Note: the PDK is modified. The flow below ran on ASAP7 with modified .lib files, in which the cells' delays, pin capacitances and power were randomly rescaled. The results are therefore not those of the original ASAP7. The other PDK files (.lef, .gds, wire RC) are unchanged.

## config.mk

```make
export PLATFORM = asap7
export DESIGN_NAME = mod_counter_ud
export DESIGN_NICKNAME = d
export VERILOG_FILES = /design/src/rtl/mod_counter_ud.sv
export SDC_FILE = /design/constraint.sdc
export NUM_CORES = 1
export LEC_CHECK = 0
export ABC_AREA = 1
export BC_NLDM_LIB_FILES = /design/modified/asap7sc7p5t_AO_RVT_FF_nldm_211120.lib /design/modified/asap7sc7p5t_INVBUF_RVT_FF_nldm_220122.lib /design/modified/asap7sc7p5t_OA_RVT_FF_nldm_211120.lib /design/modified/asap7sc7p5t_SIMPLE_RVT_FF_nldm_211120.lib /design/modified/asap7sc7p5t_SEQ_RVT_FF_nldm_220123.lib
export BUFFER_PORTS_ARGS = -buffer_cell BUFx2_ASAP7_75t_R
export CAP_MARGIN = 10
export CORE_UTILIZATION = 54
export CORNER = BC
export DETAILED_ROUTE_END_ITERATION = 10
export HOLD_SLACK_MARGIN = 3.0
export PLACE_DENSITY = 0.8
export SETUP_SLACK_MARGIN = 30.0
export SYNTH_ARGS = -nofsm -noshare
export SYNTH_HDL_FRONTEND = slang
export SYNTH_SLANG_ARGS = --single-unit
```

## constraint.sdc

```tcl
# times in ps, capacitances in fF
create_clock -name clk -period 550 [get_ports clk]
set_input_delay 27.5 -clock clk [delete_from_list [all_inputs] [get_ports clk]]
set_output_delay 27.5 -clock clk [all_outputs]
set_load 3 [all_outputs]
```

## src/rtl/mod_counter_ud.sv

```systemverilog
// mod_counter_ud: parametrised up/down modulo counter with enable, synchronous
// clear, range-checked parallel load, terminal-count output and registered
// wrap / load-error pulses. Counts over 0..MODULUS-1.
//
// Ports:
//   clk       in   rising-edge clock
//   rst       in   synchronous reset, active-low
//   en        in   count enable
//   up_dn     in   direction, 1 = up, 0 = down
//   clear     in   synchronous clear to 0 (beats load and en)
//   load      in   synchronous parallel load (beats en)
//   load_val  in   value to load; out-of-range values clamp to MODULUS-1
//   count     out  current count (registered)
//   tc        out  terminal count, combinational; high when this edge will wrap
//   wrap      out  one-cycle pulse the cycle after a wrap
//   load_err  out  one-cycle pulse the cycle after an out-of-range load
module mod_counter_ud #(
    parameter int unsigned WIDTH   = 4,
    parameter int unsigned MODULUS = 10
) (
    input  logic             clk,
    input  logic             rst,
    input  logic             en,
    input  logic             up_dn,
    input  logic             clear,
    input  logic             load,
    input  logic [WIDTH-1:0] load_val,
    output logic [WIDTH-1:0] count,
    output logic             tc,
    output logic             wrap,
    output logic             load_err
);

    generate
        if (WIDTH < 1 || WIDTH > 16) begin : g_bad_width
            $error("mod_counter_ud: WIDTH must be in 1..16");
        end
        if (MODULUS < 2 || MODULUS > (2 ** WIDTH)) begin : g_bad_modulus
            $error("mod_counter_ud: MODULUS must be in 2..2**WIDTH");
        end
    endgenerate

    // Highest legal count, in both the extended and the register width.
    localparam logic [WIDTH:0]   MaxExt = (WIDTH + 1)'(MODULUS - 1);
    localparam logic [WIDTH-1:0] MaxVal = WIDTH'(MODULUS - 1);

    logic [WIDTH-1:0] count_q, count_d;
    logic             wrap_q, wrap_d;
    logic             load_err_q, load_err_d;

    logic [WIDTH:0]   count_ext;
    logic [WIDTH:0]   load_ext;
    logic             at_max;
    logic             at_zero;

    // Extended by one bit so MODULUS == 2**WIDTH compares and increments cleanly.
    assign count_ext = {1'b0, count_q};
    assign load_ext  = {1'b0, load_val};
    assign at_max    = (count_ext == MaxExt);
    assign at_zero   = (count_q == '0);

    always_comb begin
        count_d    = count_q;
        wrap_d     = 1'b0;
        load_err_d = 1'b0;
        if (clear) begin
            count_d = '0;
        end else if (load) begin
            if (load_ext <= MaxExt) begin
                count_d = load_val;
            end else begin
                count_d    = MaxVal;
                load_err_d = 1'b1;
            end
        end else if (en) begin
            if (up_dn) begin
                if (at_max) begin
                    count_d = '0;
                    wrap_d  = 1'b1;
                end else begin
                    count_d = WIDTH'(count_ext + (WIDTH + 1)'(1));
                end
            end else begin
                if (at_zero) begin
                    count_d = MaxVal;
                    wrap_d  = 1'b1;
                end else begin
                    count_d = WIDTH'(count_ext - (WIDTH + 1)'(1));
                end
            end
        end
    end

    always_ff @(posedge clk) begin
        if (!rst) begin
            count_q    <= '0;
            wrap_q     <= 1'b0;
            load_err_q <= 1'b0;
        end else begin
            count_q    <= count_d;
            wrap_q     <= wrap_d;
            load_err_q <= load_err_d;
        end
    end

    // Gated by every higher-priority action so tc only predicts a real wrap.
    assign tc = rst & ~clear & ~load & en &
                ((up_dn & at_max) | (~up_dn & at_zero));

    assign count    = count_q;
    assign wrap     = wrap_q;
    assign load_err = load_err_q;

endmodule

```

## asap7_excerpts/config.mk

```make
# Some lines of asap7/config.mk
# A value set with ?= is a default, which the design's own settings replace.
export DONT_USE_CELLS          = *x1p*_ASAP7* *xp*_ASAP7*
export DONT_USE_CELLS          += SDF* ICG*
export MIN_ROUTING_LAYER       ?= M2
export MIN_CLK_ROUTING_LAYER   ?= M4
export MAX_ROUTING_LAYER       ?= M7
```

## asap7_excerpts/tech.lef

```lef
# Some lines of asap7/lef/asap7_tech_1x_201209.lef
LAYER M1
  TYPE ROUTING ;
  DIRECTION VERTICAL ;
  PITCH 0.036 ;
  WIDTH 0.018 ;
END M1
LAYER M2
  TYPE ROUTING ;
  DIRECTION HORIZONTAL ;
  WIDTH 0.018 ;
  PITCH 0.045 0.036 ;
END M2
LAYER M3
  TYPE ROUTING ;
  DIRECTION VERTICAL ;
  PITCH 0.036 ;
  WIDTH 0.018 ;
END M3
LAYER M4
  TYPE ROUTING ;
  DIRECTION HORIZONTAL ;
  PITCH 0.048 ;
  WIDTH 0.024 ;
END M4
LAYER M5
  TYPE ROUTING ;
  DIRECTION VERTICAL ;
  PITCH 0.048 ;
  WIDTH 0.024 ;
END M5
LAYER M6
  TYPE ROUTING ;
  DIRECTION HORIZONTAL ;
  PITCH 0.064 ;
  WIDTH 0.032 ;
END M6
LAYER M7
  TYPE ROUTING ;
  DIRECTION VERTICAL ;
  PITCH 0.064 ;
  WIDTH 0.032 ;
  TYPE ROUTING ;
  DIRECTION VERTICAL ;
END M7
# Some lines of asap7/lef/asap7sc7p5t_28_R_1x_220121a.lef
SITE asap7sc7p5t
  CLASS CORE ;
  SIZE 0.054 BY 0.270 ;
END asap7sc7p5t
```

## asap7_excerpts/setRC.tcl

```tcl
# Some lines of asap7/setRC.tcl
# Resistance in kohm and capacitance in fF, per um of wire. Final timing uses extracted values instead.
set_layer_rc -layer M2 -resistance 4.62311E-02 -capacitance 1.84542E-01
set_layer_rc -layer M3 -resistance 3.63251E-02 -capacitance 1.53955E-01
set_layer_rc -layer M4 -resistance 2.03083E-02 -capacitance 1.89434E-01
set_layer_rc -layer M5 -resistance 1.93005E-02 -capacitance 1.71593E-01
set_layer_rc -layer M6 -resistance 1.18619E-02 -capacitance 1.76146E-01
set_layer_rc -layer M7 -resistance 1.25311E-02 -capacitance 1.47030E-01
set_wire_rc -signal -resistance 3.23151E-02 -capacitance 1.73323E-01
set_wire_rc -clock -resistance 5.13971E-02 -capacitance 1.44549E-01
```

## asap7_excerpts/modified/cells.lib

```liberty
/* modified .lib: these are not the original PDK's values */
/* Excerpt of the modified library that the flow read. It holds, for a selection of cell families,
   the type with the most total area after synthesis. It also covers part of the worst setup path
   after layout. Delay tables are given for some arcs of that path, cut to the rows and columns near
   its slews and loads. Further tables are examples, with their first few index points only. All
   files have the units and conditions of the first. Everything else is left out. */
/* /design/modified/asap7sc7p5t_AO_RVT_FF_nldm_211120.lib (modified) */
library (asap7sc7p5t_AO_RVT_FF_nldm_211120) {
  delay_model : table_lookup;
  capacitive_load_unit (1,ff);
  leakage_power_unit : "1pW";
  time_unit : "1ps";
  voltage_unit : "1V";
  input_threshold_pct_fall : 50;
  input_threshold_pct_rise : 50;
  nom_voltage : 0.77;
  output_threshold_pct_fall : 50;
  output_threshold_pct_rise : 50;
  slew_lower_threshold_pct_fall : 10;
  slew_lower_threshold_pct_rise : 10;
  slew_upper_threshold_pct_fall : 90;
  slew_upper_threshold_pct_rise : 90;
  lu_table_template (delay_template_7x7_x1) {
    variable_1 : input_net_transition;
    variable_2 : total_output_net_capacitance;
  }
  cell (AOI21x1_ASAP7_75t_R) {
    area : 0.11664;
    leakage_power () {
      value : 40.3963;
    }
    pin (Y) {
      direction : output;
      function : "(!A1 * !B) + (!A2 * !B)";
      max_capacitance : 23.04;
      timing () {
        related_pin : "A1";
        timing_sense : negative_unate;
        timing_type : combinational;
        cell_rise (delay_template_7x7_x1) {
          index_1 ("5, 10, 20");
          index_2 ("0.36, 0.72");
          values ( \
            "9.36998, 10.9969", \
            "10.8461, 12.6547", \
            "12.8657, 14.9482" \
          );
        }
      }
    }
    pin (A1) {
      direction : input;
      capacitance : 1.31418;
    }
    pin (A2) {
      direction : input;
      capacitance : 1.15516;
    }
    pin (B) {
      direction : input;
      capacitance : 1.31612;
    }
  }
}
/* /design/modified/asap7sc7p5t_INVBUF_RVT_FF_nldm_220122.lib (modified) */
library (asap7sc7p5t_INVBUF_RVT_FF_nldm_211120) {
  lu_table_template (delay_template_7x7_x1) {
    variable_1 : input_net_transition;
    variable_2 : total_output_net_capacitance;
  }
  cell (BUFx2_ASAP7_75t_R) {
    area : 0.0729;
    pin (Y) {
      direction : output;
      function : "A";
      max_capacitance : 92.16;
      timing () {
        related_pin : "A";
        timing_sense : positive_unate;
        timing_type : combinational;
        cell_rise (delay_template_7x7_x1) {
          index_1 ("10, 20");
          index_2 ("1.44, 2.88, 5.76");
          values ( \
            "13.5125, 15.681, 19.5384", \
            "16.0812, 18.2362, 22.0838" \
          );
        }
      }
    }
    pin (A) {
      direction : input;
      capacitance : 0.68668;
    }
  }
  cell (BUFx6f_ASAP7_75t_R) {
    area : 0.1458;
    leakage_power () {
      value : 127.856;
    }
    pin (Y) {
      direction : output;
      function : "A";
      max_capacitance : 184.32;
    }
    pin (A) {
      direction : input;
      capacitance : 1.58646;
    }
  }
  cell (INVx1_ASAP7_75t_R) {
    area : 0.04374;
    leakage_power () {
      value : 25.7668;
    }
    pin (Y) {
      direction : output;
      function : "!A";
      max_capacitance : 46.08;
    }
    pin (A) {
      direction : input;
      capacitance : 0.779436;
    }
  }
  cell (INVx2_ASAP7_75t_R) {
    area : 0.05832;
    pin (Y) {
      direction : output;
      function : "!A";
      max_capacitance : 92.16;
      timing () {
        related_pin : "A";
        timing_sense : negative_unate;
        timing_type : combinational;
        cell_rise (delay_template_7x7_x1) {
          index_1 ("5, 10, 20");
          index_2 ("1.44, 2.88");
          values ( \
            "6.45633, 9.02236", \
            "8.28623, 11.2586", \
            "10.9018, 14.867" \
          );
        }
      }
    }
    pin (A) {
      direction : input;
      capacitance : 1.50531;
    }
  }
  cell (INVx4_ASAP7_75t_R) {
    area : 0.08748;
    pin (Y) {
      direction : output;
      function : "!A";
      max_capacitance : 184.32;
      timing () {
        related_pin : "A";
        timing_sense : negative_unate;
        timing_type : combinational;
        cell_rise (delay_template_7x7_x1) {
          index_1 ("40, 80");
          index_2 ("5.76, 11.52, 23.04");
          values ( \
            "19.8541, 28.0575, 40.4498", \
            "26.7432, 37.6303, 54.1836" \
          );
        }
      }
    }
    pin (A) {
      direction : input;
      capacitance : 2.95636;
    }
  }
}
/* /design/modified/asap7sc7p5t_OA_RVT_FF_nldm_211120.lib (modified) */
library (asap7sc7p5t_OA_RVT_FF_nldm_211120) {
  lu_table_template (delay_template_7x7_x1) {
    variable_1 : input_net_transition;
    variable_2 : total_output_net_capacitance;
  }
  cell (OAI21x1_ASAP7_75t_R) {
    area : 0.11664;
    leakage_power () {
      value : 65.018;
    }
    pin (Y) {
      direction : output;
      function : "(!A1 * !A2) + (!B)";
      max_capacitance : 46.08;
      timing () {
        related_pin : "A1";
        timing_sense : negative_unate;
        timing_type : combinational;
        cell_rise (delay_template_7x7_x1) {
          index_1 ("5, 10");
          index_2 ("0.72, 1.44, 2.88");
          values ( \
            "11.8936, 14.8825, 20.6653", \
            "14.2421, 17.184, 22.9846" \
          );
        }
      }
    }
    pin (A1) {
      direction : input;
      capacitance : 1.12768;
    }
    pin (A2) {
      direction : input;
      capacitance : 0.981817;
    }
    pin (B) {
      direction : input;
      capacitance : 1.25479;
    }
  }
}
/* /design/modified/asap7sc7p5t_SIMPLE_RVT_FF_nldm_211120.lib (modified) */
library (asap7sc7p5t_SIMPLE_RVT_FF_nldm_250407) {
  lu_table_template (delay_template_7x7) {
    variable_1 : input_net_transition;
    variable_2 : total_output_net_capacitance;
  }
  power_lut_template (power_template_7x7) {
    variable_1 : input_transition_time;
    variable_2 : total_output_net_capacitance;
  }
  cell (AND4x1_ASAP7_75t_R) {
    area : 0.10206;
    cell_leakage_power : 36.5094;
    leakage_power () {
      value : 36.5094;
    }
    pin (Y) {
      direction : output;
      function : "(A * B * C * D)";
      max_capacitance : 46.08;
      timing () {
        related_pin : "A";
        timing_sense : positive_unate;
        timing_type : combinational;
        cell_rise (delay_template_7x7) {
          index_1 ("10, 20, 40");
          index_2 ("0.72, 1.44, 2.88");
          values ( \
            "23.4226, 26.768, 32.3724", \
            "26.4284, 29.7586, 35.346", \
            "30.818, 34.2111, 39.9605" \
          );
        }
      }
    }
    pin (A) {
      direction : input;
      capacitance : 0.598407;
    }
    pin (B) {
      direction : input;
      capacitance : 0.558612;
    }
    pin (C) {
      direction : input;
      capacitance : 0.557021;
    }
    pin (D) {
      direction : input;
      capacitance : 0.573351;
    }
  }
  cell (NAND2x1_ASAP7_75t_R) {
    area : 0.08748;
    cell_leakage_power : 54.0369;
    leakage_power () {
      value : 54.0369;
    }
    pin (Y) {
      direction : output;
      function : "(!A) + (!B)";
      max_capacitance : 46.08;
      internal_power () {
        related_pin : "B";
        rise_power (power_template_7x7) {
          index_1 ("5, 10");
          index_2 ("0.72, 1.44, 2.88");
          values ( \
            "0.253812, 0.277499, 0.299171", \
            "0.231492, 0.252042, 0.275945" \
          );
        }
      }
    }
    pin (A) {
      direction : input;
      capacitance : 1.19767;
    }
    pin (B) {
      direction : input;
      capacitance : 1.19941;
    }
  }
  cell (NAND2x2_ASAP7_75t_R) {
    area : 0.1458;
    pin (Y) {
      direction : output;
      function : "(!A) + (!B)";
      max_capacitance : 92.16;
      timing () {
        related_pin : "B";
        timing_sense : negative_unate;
        timing_type : combinational;
        cell_fall (delay_template_7x7) {
          index_1 ("20, 40");
          index_2 ("1.44, 2.88, 5.76");
          values ( \
            "7.74051, 10.2089, 14.1239", \
            "9.25682, 12.5548, 17.7559" \
          );
        }
      }
    }
    pin (A) {
      direction : input;
      capacitance : 2.32999;
    }
    pin (B) {
      direction : input;
      capacitance : 2.46615;
    }
  }
  cell (NOR2x1_ASAP7_75t_R) {
    area : 0.08748;
    cell_leakage_power : 38.5332;
    leakage_power () {
      value : 38.5332;
    }
    pin (Y) {
      direction : output;
      function : "(!A * !B)";
      max_capacitance : 46.08;
      internal_power () {
        related_pin : "B";
        rise_power (power_template_7x7) {
          index_1 ("5, 10, 20");
          index_2 ("0.72, 1.44, 2.88");
          values ( \
            "0.728471, 0.745306, 0.758846", \
            "0.709754, 0.723715, 0.742114", \
            "0.706446, 0.71353, 0.725264" \
          );
        }
      }
    }
    pin (A) {
      direction : input;
      capacitance : 1.04586;
    }
    pin (B) {
      direction : input;
      capacitance : 1.06002;
    }
  }
  cell (NOR2x2_ASAP7_75t_R) {
    area : 0.1458;
    pin (Y) {
      direction : output;
      function : "(!A * !B)";
      max_capacitance : 92.16;
      timing () {
        related_pin : "B";
        timing_sense : negative_unate;
        timing_type : combinational;
        cell_fall (delay_template_7x7) {
          index_1 ("10, 20");
          index_2 ("1.44, 2.88, 5.76, 11.52");
          values ( \
            "6.41428, 8.17619, 11.3135, 17.3951", \
            "7.95214, 10.2822, 14.0147, 20.1843" \
          );
        }
      }
    }
    pin (A) {
      direction : input;
      capacitance : 2.02398;
    }
    pin (B) {
      direction : input;
      capacitance : 2.13752;
    }
  }
  cell (XOR2x1_ASAP7_75t_R) {
    area : 0.17496;
    cell_leakage_power : 113.016;
    leakage_power () {
      value : 113.016;
    }
    pin (Y) {
      direction : output;
      function : "(A * !B) + (!A * B)";
      max_capacitance : 46.08;
      timing () {
        related_pin : "A";
        timing_sense : non_unate;
        timing_type : combinational;
        cell_rise (delay_template_7x7) {
          index_1 ("5, 10, 20");
          index_2 ("0.72, 1.44");
          values ( \
            "10.5586, 13.1212", \
            "12.0293, 14.6036", \
            "14.3027, 17.2781" \
          );
        }
      }
    }
    pin (A) {
      direction : input;
      capacitance : 1.78547;
    }
    pin (B) {
      direction : input;
      capacitance : 1.78177;
    }
  }
}
/* /design/modified/asap7sc7p5t_SEQ_RVT_FF_nldm_220123.lib (modified) */
library (asap7sc7p5t_SEQ_RVT_FF_nldm_220123) {
  lu_table_template (delay_template_7x7) {
    variable_1 : input_net_transition;
    variable_2 : total_output_net_capacitance;
  }
  power_lut_template (passive_power_template_7x1) {
    variable_1 : input_transition_time;
  }
  cell (DFFHQNx1_ASAP7_75t_R) {
    area : 0.2916;
    leakage_power () {
      value : 66.3071;
    }
    pin (QN) {
      direction : output;
      function : "IQN";
      max_capacitance : 46.08;
      timing () {
        related_pin : "CLK";
        timing_sense : non_unate;
        timing_type : rising_edge;
        cell_fall (delay_template_7x7) {
          index_1 ("10, 20");
          index_2 ("5.76, 11.52");
          values ( \
            "80.0092, 102.744", \
            "84.1869, 106.968" \
          );
        }
      }
    }
    pin (CLK) {
      direction : input;
      capacitance : 0.699493;
      internal_power () {
        when : "(!D * !QN)";
        fall_power (passive_power_template_7x1) {
          index_1 ("5, 10");
          values ( \
            "0.759136, 0.753008" \
          );
        }
      }
    }
    pin (D) {
      direction : input;
      capacitance : 0.832609;
    }
    ff (IQN,IQNN) {
      clocked_on : "CLK";
      next_state : "!D";
    }
  }
}
```

Results with the modified .lib:
**Word-level counts from Yosys, hierarchy flattened**

Cells that the tools add are included.

- Register bits after elaboration: 6
- Output and inout bits: 7

- Bitwise gates (word level): 12
- Multiplexer cells: 10
- Equality and inequality tests: 1
- $add $sub $neg: 2
- $lt $le $gt $ge: 1
- Reductions and logical operators: 5

Operator list:

| kind | count |
|---|---|
| $mux W4 | 6 |
| $and A1 B1 Y1 | 6 |
| $not A1 Y1 | 5 |
| $add A4 B1 Y4 const B | 1 |
| $eq A4 B4 Y1 const B | 1 |
| $le A4 B4 Y1 const B | 1 |
| $logic_not A4 Y1 | 1 |
| $mux W1 | 4 |
| $reduce_or A4 Y1 | 1 |
| $sub A4 B1 Y4 const B | 1 |
| $reduce_or A3 Y1 | 1 |
| $reduce_bool A2 Y1 | 1 |
| $reduce_or A2 Y1 | 1 |
| $or A1 B1 Y1 | 1 |

**Depth between registers and ports, before layout**

- Depth after elaboration: 5
- Gate-level depth with buffers: 8

**Worst setup path before layout**

OpenSTA, ideal clock, no wires.

- Path type: register -> output
- Start: reg count_q[0], in the netlist count[0]
- End: out tc
- Arrival time: 187.3 ps
- Required time: 522.5 ps
- Path slack: 335.2 ps
- Stages on the path, launching flop included: 7
- Path through: DFFHQNx1 -> INVx4 -> NAND2x2 -> NOR2x2 -> NOR2x2 -> INVx2 -> AND4x1

- Word-level cells in the longest chain between the ends: 4
- Elaborated cells on any way between the ends: 6
- Classes of those cells: 1 x eq/ne; 4 x bitwise; 1 x reduce/logical

Ends and longest elaborated chain:

| element | line | RTL |
|---|---|---|
| start: declaration | 47 | `logic [WIDTH-1:0] count_q, count_d;` |
| start signal: assignment | 100 | `count_q <= count_d;` |
| $eq A4 B4 Y1 / $logic_not A4 Y1 (equally long branches) | 59, 60 |  |
| $and A1 B1 Y1 | 108 | `((up_dn & at_max) \| (~up_dn & at_zero));` |
| $or A1 B1 Y1 (*) | 108 |  |
| $and A1 B1 Y1 (*) | 107 | `assign tc = rst & ~clear & ~load & en &` |
| end: declaration | 29 | `output logic tc,` |

Mark *: on every way between the ends. The rest lies on a longest branch, timed or not.

**Worst setup path in the final report**

Ends and elaborated chain as after synthesis.

**The excerpt's cells in the synthesized netlist**

Cells by type:

| library cell | count | area of all instances (um^2) |
|---|---|---|
| DFFHQNx1 | 6 | 1.750 |
| NOR2x1 | 20 | 1.750 |
| NOR2x2 | 5 | 0.729 |
| NAND2x1 | 6 | 0.525 |
| INVx1 | 10 | 0.437 |
| NAND2x2 | 3 | 0.437 |
| OAI21x1 | 3 | 0.350 |
| XOR2x1 | 2 | 0.350 |
| AOI21x1 | 2 | 0.233 |
| AND4x1 | 2 | 0.204 |
| INVx2 | 3 | 0.175 |
| INVx4 | 2 | 0.175 |
| BUFx6f | 1 | 0.146 |
| other types (7) | 16 | 1.779 |
| total | 81 | 9.040 |

**Worst setup path after layout, arc by arc**

Extracted parasitics: loads include the wires, and delays are computed at the effective capacitance, not at the whole load.

- Path type: register -> output
- Clock arrival at the launching flip-flop: 25.9 ps

Arcs:

| library cell | timing arc | edge in and out | wire delay to the input (ps) | slew at the input (ps) | fanout | output load (fF) | arc delay (ps) | arrival at the output (ps) |
|---|---|---|---|---|---|---|---|---|
| DFFHQNx1 | CLK to QN | rise to fall | 0.0 | 10.5 | 3 | 7.75 | 87.8 | 113.7 |
| INVx4 | A to Y | fall to rise | 0.5 | 76.1 | 5 | 7.71 | 29.5 | 143.6 |
| NAND2x2 | B to Y | rise to fall | 0.5 | 37.9 | 1 | 2.29 | 10.9 | 155.0 |
| NOR2x2 | B to Y | fall to rise | 0.2 | 20.3 | 2 | 3.73 | 11.8 | 167.1 |
| NOR2x2 | B to Y | rise to fall | 0.3 | 15.8 | 2 | 3.08 | 9.5 | 176.9 |
| INVx2 | A to Y | fall to rise | 0.4 | 15.7 | 2 | 1.30 | 9.4 | 186.7 |
| AND4x1 | A to Y | rise to rise | 0.0 | 10.7 | 1 | 0.81 | 24.0 | 210.8 |
| BUFx2 | A to Y | rise to rise | 0.1 | 12.8 | 1 | 3.13 | 16.6 | 227.4 |

- Arrival time: 227.7 ps
- Required time: 522.5 ps
- Path slack: 294.8 ps

Results with the modified .lib:
==> results.md <==
- Slew HR: 64.6%
- R2r startpoint: count[1]$_SDFFE_PP0P_
- Fin crit share: 46.4%
- Clock latency on the worst-skew pair: between 20 and 30 ps
- Setup crit start kind: flip-flop
- CP Buf/Inv Count: 3
- Post-Syn Instances: slightly above 80
- DRC viols: 0
- Distinct cells, synth: 20
- Largest net degree at the start of global routing: 7
- Vias in the first global route: 660
- CP delay by family, top: flip-flops
- Max Freq: about 4 GHz
- Wire length per cell: 1.21 um
- Leakage: 4.31 nW
- Global-route wire length before repair: 269 um
- Simple-Gate Fraction of Synth Area: 49.4%
- Synth area leader: DFFHQNx1
- Min-delay worst type: in -> reg
- Xor/xnor share of the synthesized area: around 3.9%
- WP data required: 523 ps
- Worst path slowest cell: DFFHQNx1
- Nets: between 100 and 150
- Fillers: 95
- Synthesized area: 9.04 um^2
- N_diodes: 0
- Kind of critical path: reg -> out
- Clock Pin Slew Worst Setup and Hold Paths: 10 ps
- Sum Neg Setup Slack: 0 ps
- Final setup fails: 0
- Routed wl M3: 74 um
- Synth Flop Type: DFFHQNx1
- R2r endpoint: count[2]$_SDFFE_PP0P_
- Crit-path cells: INVx4, NAND2x2, NOR2x2, NOR2x2, INVx2, AND4x1, BUFx2
- R2R Setup Slk: 332 ps
- Die width: roughly 6.1 um
- Delay of the slowest cell on the worst path: 88 ps
- I/O pins: 17
- Hold_buf cts: 0
- Avg Inst Size Synth: 0.112 um^2
- Core Region: 15.3 um^2
- DR top layer: M5
- TritonRoute pass-1 iters: 3
- CTS buffer count: 3
- Resize count post-CTS: 0
- Largest family of logic cells by synthesized area: simple AND/OR/NAND/NOR gates
- Synth top cells by count: 20 x NOR2x1, 10 x INVx1, 6 x DFFHQNx1, 6 x NAND2x1, 5 x NOR2x2
- Row Count: 14
- Final wirelength: 153 um
- CTS tree: built
- Synth top area cells: DFFHQNx1 19%, NOR2x1 19%, NOR2x2 8.1%
- Post-DP HPWL: 140 um
- Crit. End Element: primary output
- Worst path arrival time: 228 ps
- Post-CTS Repair Setup Buffers: 0
- Root Driver: BUFx2
- Total number of vias: around 640
- Sink Count: 6
- Layout area overhead: 21.4%
- Worst Hold Depth: 5
- Most frequent CP cell: NOR2x2
- Least-Margin Pin Slew: 113 ps
- Final Hold Fails: 0
- Drt via density: 5.06
- R2R cell count: 7
- Gr usage total: 5.95%
- Warnings from Yosys: 1
- Synth top area share: roughly a fifth
- Most common cell in the synthesized netlist: NOR2x1
- Max Buffers Root-to-Sink: 2
- Mapped Nets: between 90 and 100
- Maxcap violations: 0
- Adder-cell share of the synthesized area: 0%
- 1st-iter DRT viols: 10
- Share of layout cells above drive strength 1: 40.8%
- Antenna viol nets, final: 0
- Yosys reg bits: 6
- H-tree depth: 1
- Status: completed
- Die H: 6.09 um
- Cell Pwr Density: 4880 nW/um^2
- Die footprint: 37.1 um^2
- Setup Skew: 1.04 ps
- Post-layout min period: ~260 ps
- GP Congestion: 0.474
- Grt ovf: 0
- Peak supply drop: 1.11 mV
- M2 wire length: 56 um
- Initial core utilization: between 50 and 60%
- Total power: around 0.054 mW
- Routed wl M4: around 13 um
- Pins Over Slew Limit: 0
- Complex-gate fraction of the synthesized area: a little over an eighth
- CP max FO: 5
- Hold Crit Start: load_val[1]
- Seq/Total Area, Yosys: 19.4%
- Min-Delay Endpoint: count[1]$_SDFFE_PP0P_
- Buffers on Ports: 16
- Async set-reset flop share out of synthesis: 0%
- RSZ-0062 raised after global routing: false
[cells by family after synthesis]
family,count (synthesis)
buf+inv,20
simple gates,42
xor+xnor,2
compound gates,11
flops,6
[state kept, by name, indices dropped and copies added (netlist names)]
register,count
count,4
load_err,1
wrap,1
[per-layer routing]
metal,vias to the layer above,global-route usage (%)
M7,-,0
M6,0,0
M5,0,3.88
M4,9,2.24
M3,26,11.8
M2,328,11.3
M1,275,-
[stage by stage]
step	setup WS [ps]	hold WS, ps	cells	area [um^2]	utilization (%)
after floorplan	335	41.7	81	9.04	-
after global placement	326	56.1	123	10.8	70.3
after detailed placement	325	56.3	123	10.8	70.3
after CTS	294	26.5	126	11.0	71.7
after global routing	288	27.1	126	11.0	71.7
final	295	26.2	126	11.0	71.7
[cells in the final DEF, fill, tap and decap left out]
cell type	count
AND2x2	2
AND4x1	2
NOR2x2	5
INVx1	10
NAND2x1	6
INVx4	2
OA21x2	3
OAI21x1	3
INVx3	3
XOR2x1	2
BUFx2	19
INVx2	3
NOR2x1	20
AOI21x1	2
NAND2x2	3
NOR3x1	4
AO21x1	2
AOI22x1	1
DFFHQNx1	6
[cell type report]
type	count	area (um^2)	area share, %
Timing Repair Buffer	16	1.17	10.6
Sequential cell	6	1.75	15.9
Tap cell	28	0.816	7.44
Inverter	18	1.01	9.16
Multi-Input combinational cell	55	6.02	54.8
Clock buffer	3	0.219	1.99
[worst min-delay path, stage by stage]
cell,delay (ps)
BUFx2,11
OAI21x1,13
NOR2x1,7
NOR2x1,5
NOR2x1,6
[worst max-delay path by stage]
stage | startpoint | cells past startpoint | slack (ps) | endpoint
after global routing | count[0]$_SDFFE_PP0P_ | 7 | 288 | tc
after CTS | count[0]$_SDFFE_PP0P_ | 7 | 294 | tc
final | count[0]$_SDFFE_PP0P_ | 7 | 295 | tc
after floorplan | count[0]$_SDFFE_PP0P_ | 6 | 335 | tc
after global placement | count[0]$_SDFFE_PP0P_ | 7 | 326 | tc
after detailed placement | count[0]$_SDFFE_PP0P_ | 7 | 325 | tc
[where the power goes]
| part | switching (mW) | total [mW] | internal, mW |
|---|---|---|---|
| logic | 0.0108 | 0.0186 | 0.00781 |
| clock network | 0.00744 | 0.0153 | 0.00790 |
| registers | 0.00166 | 0.0197 | 0.0180 |
Power figures use the tool's default switching activity.
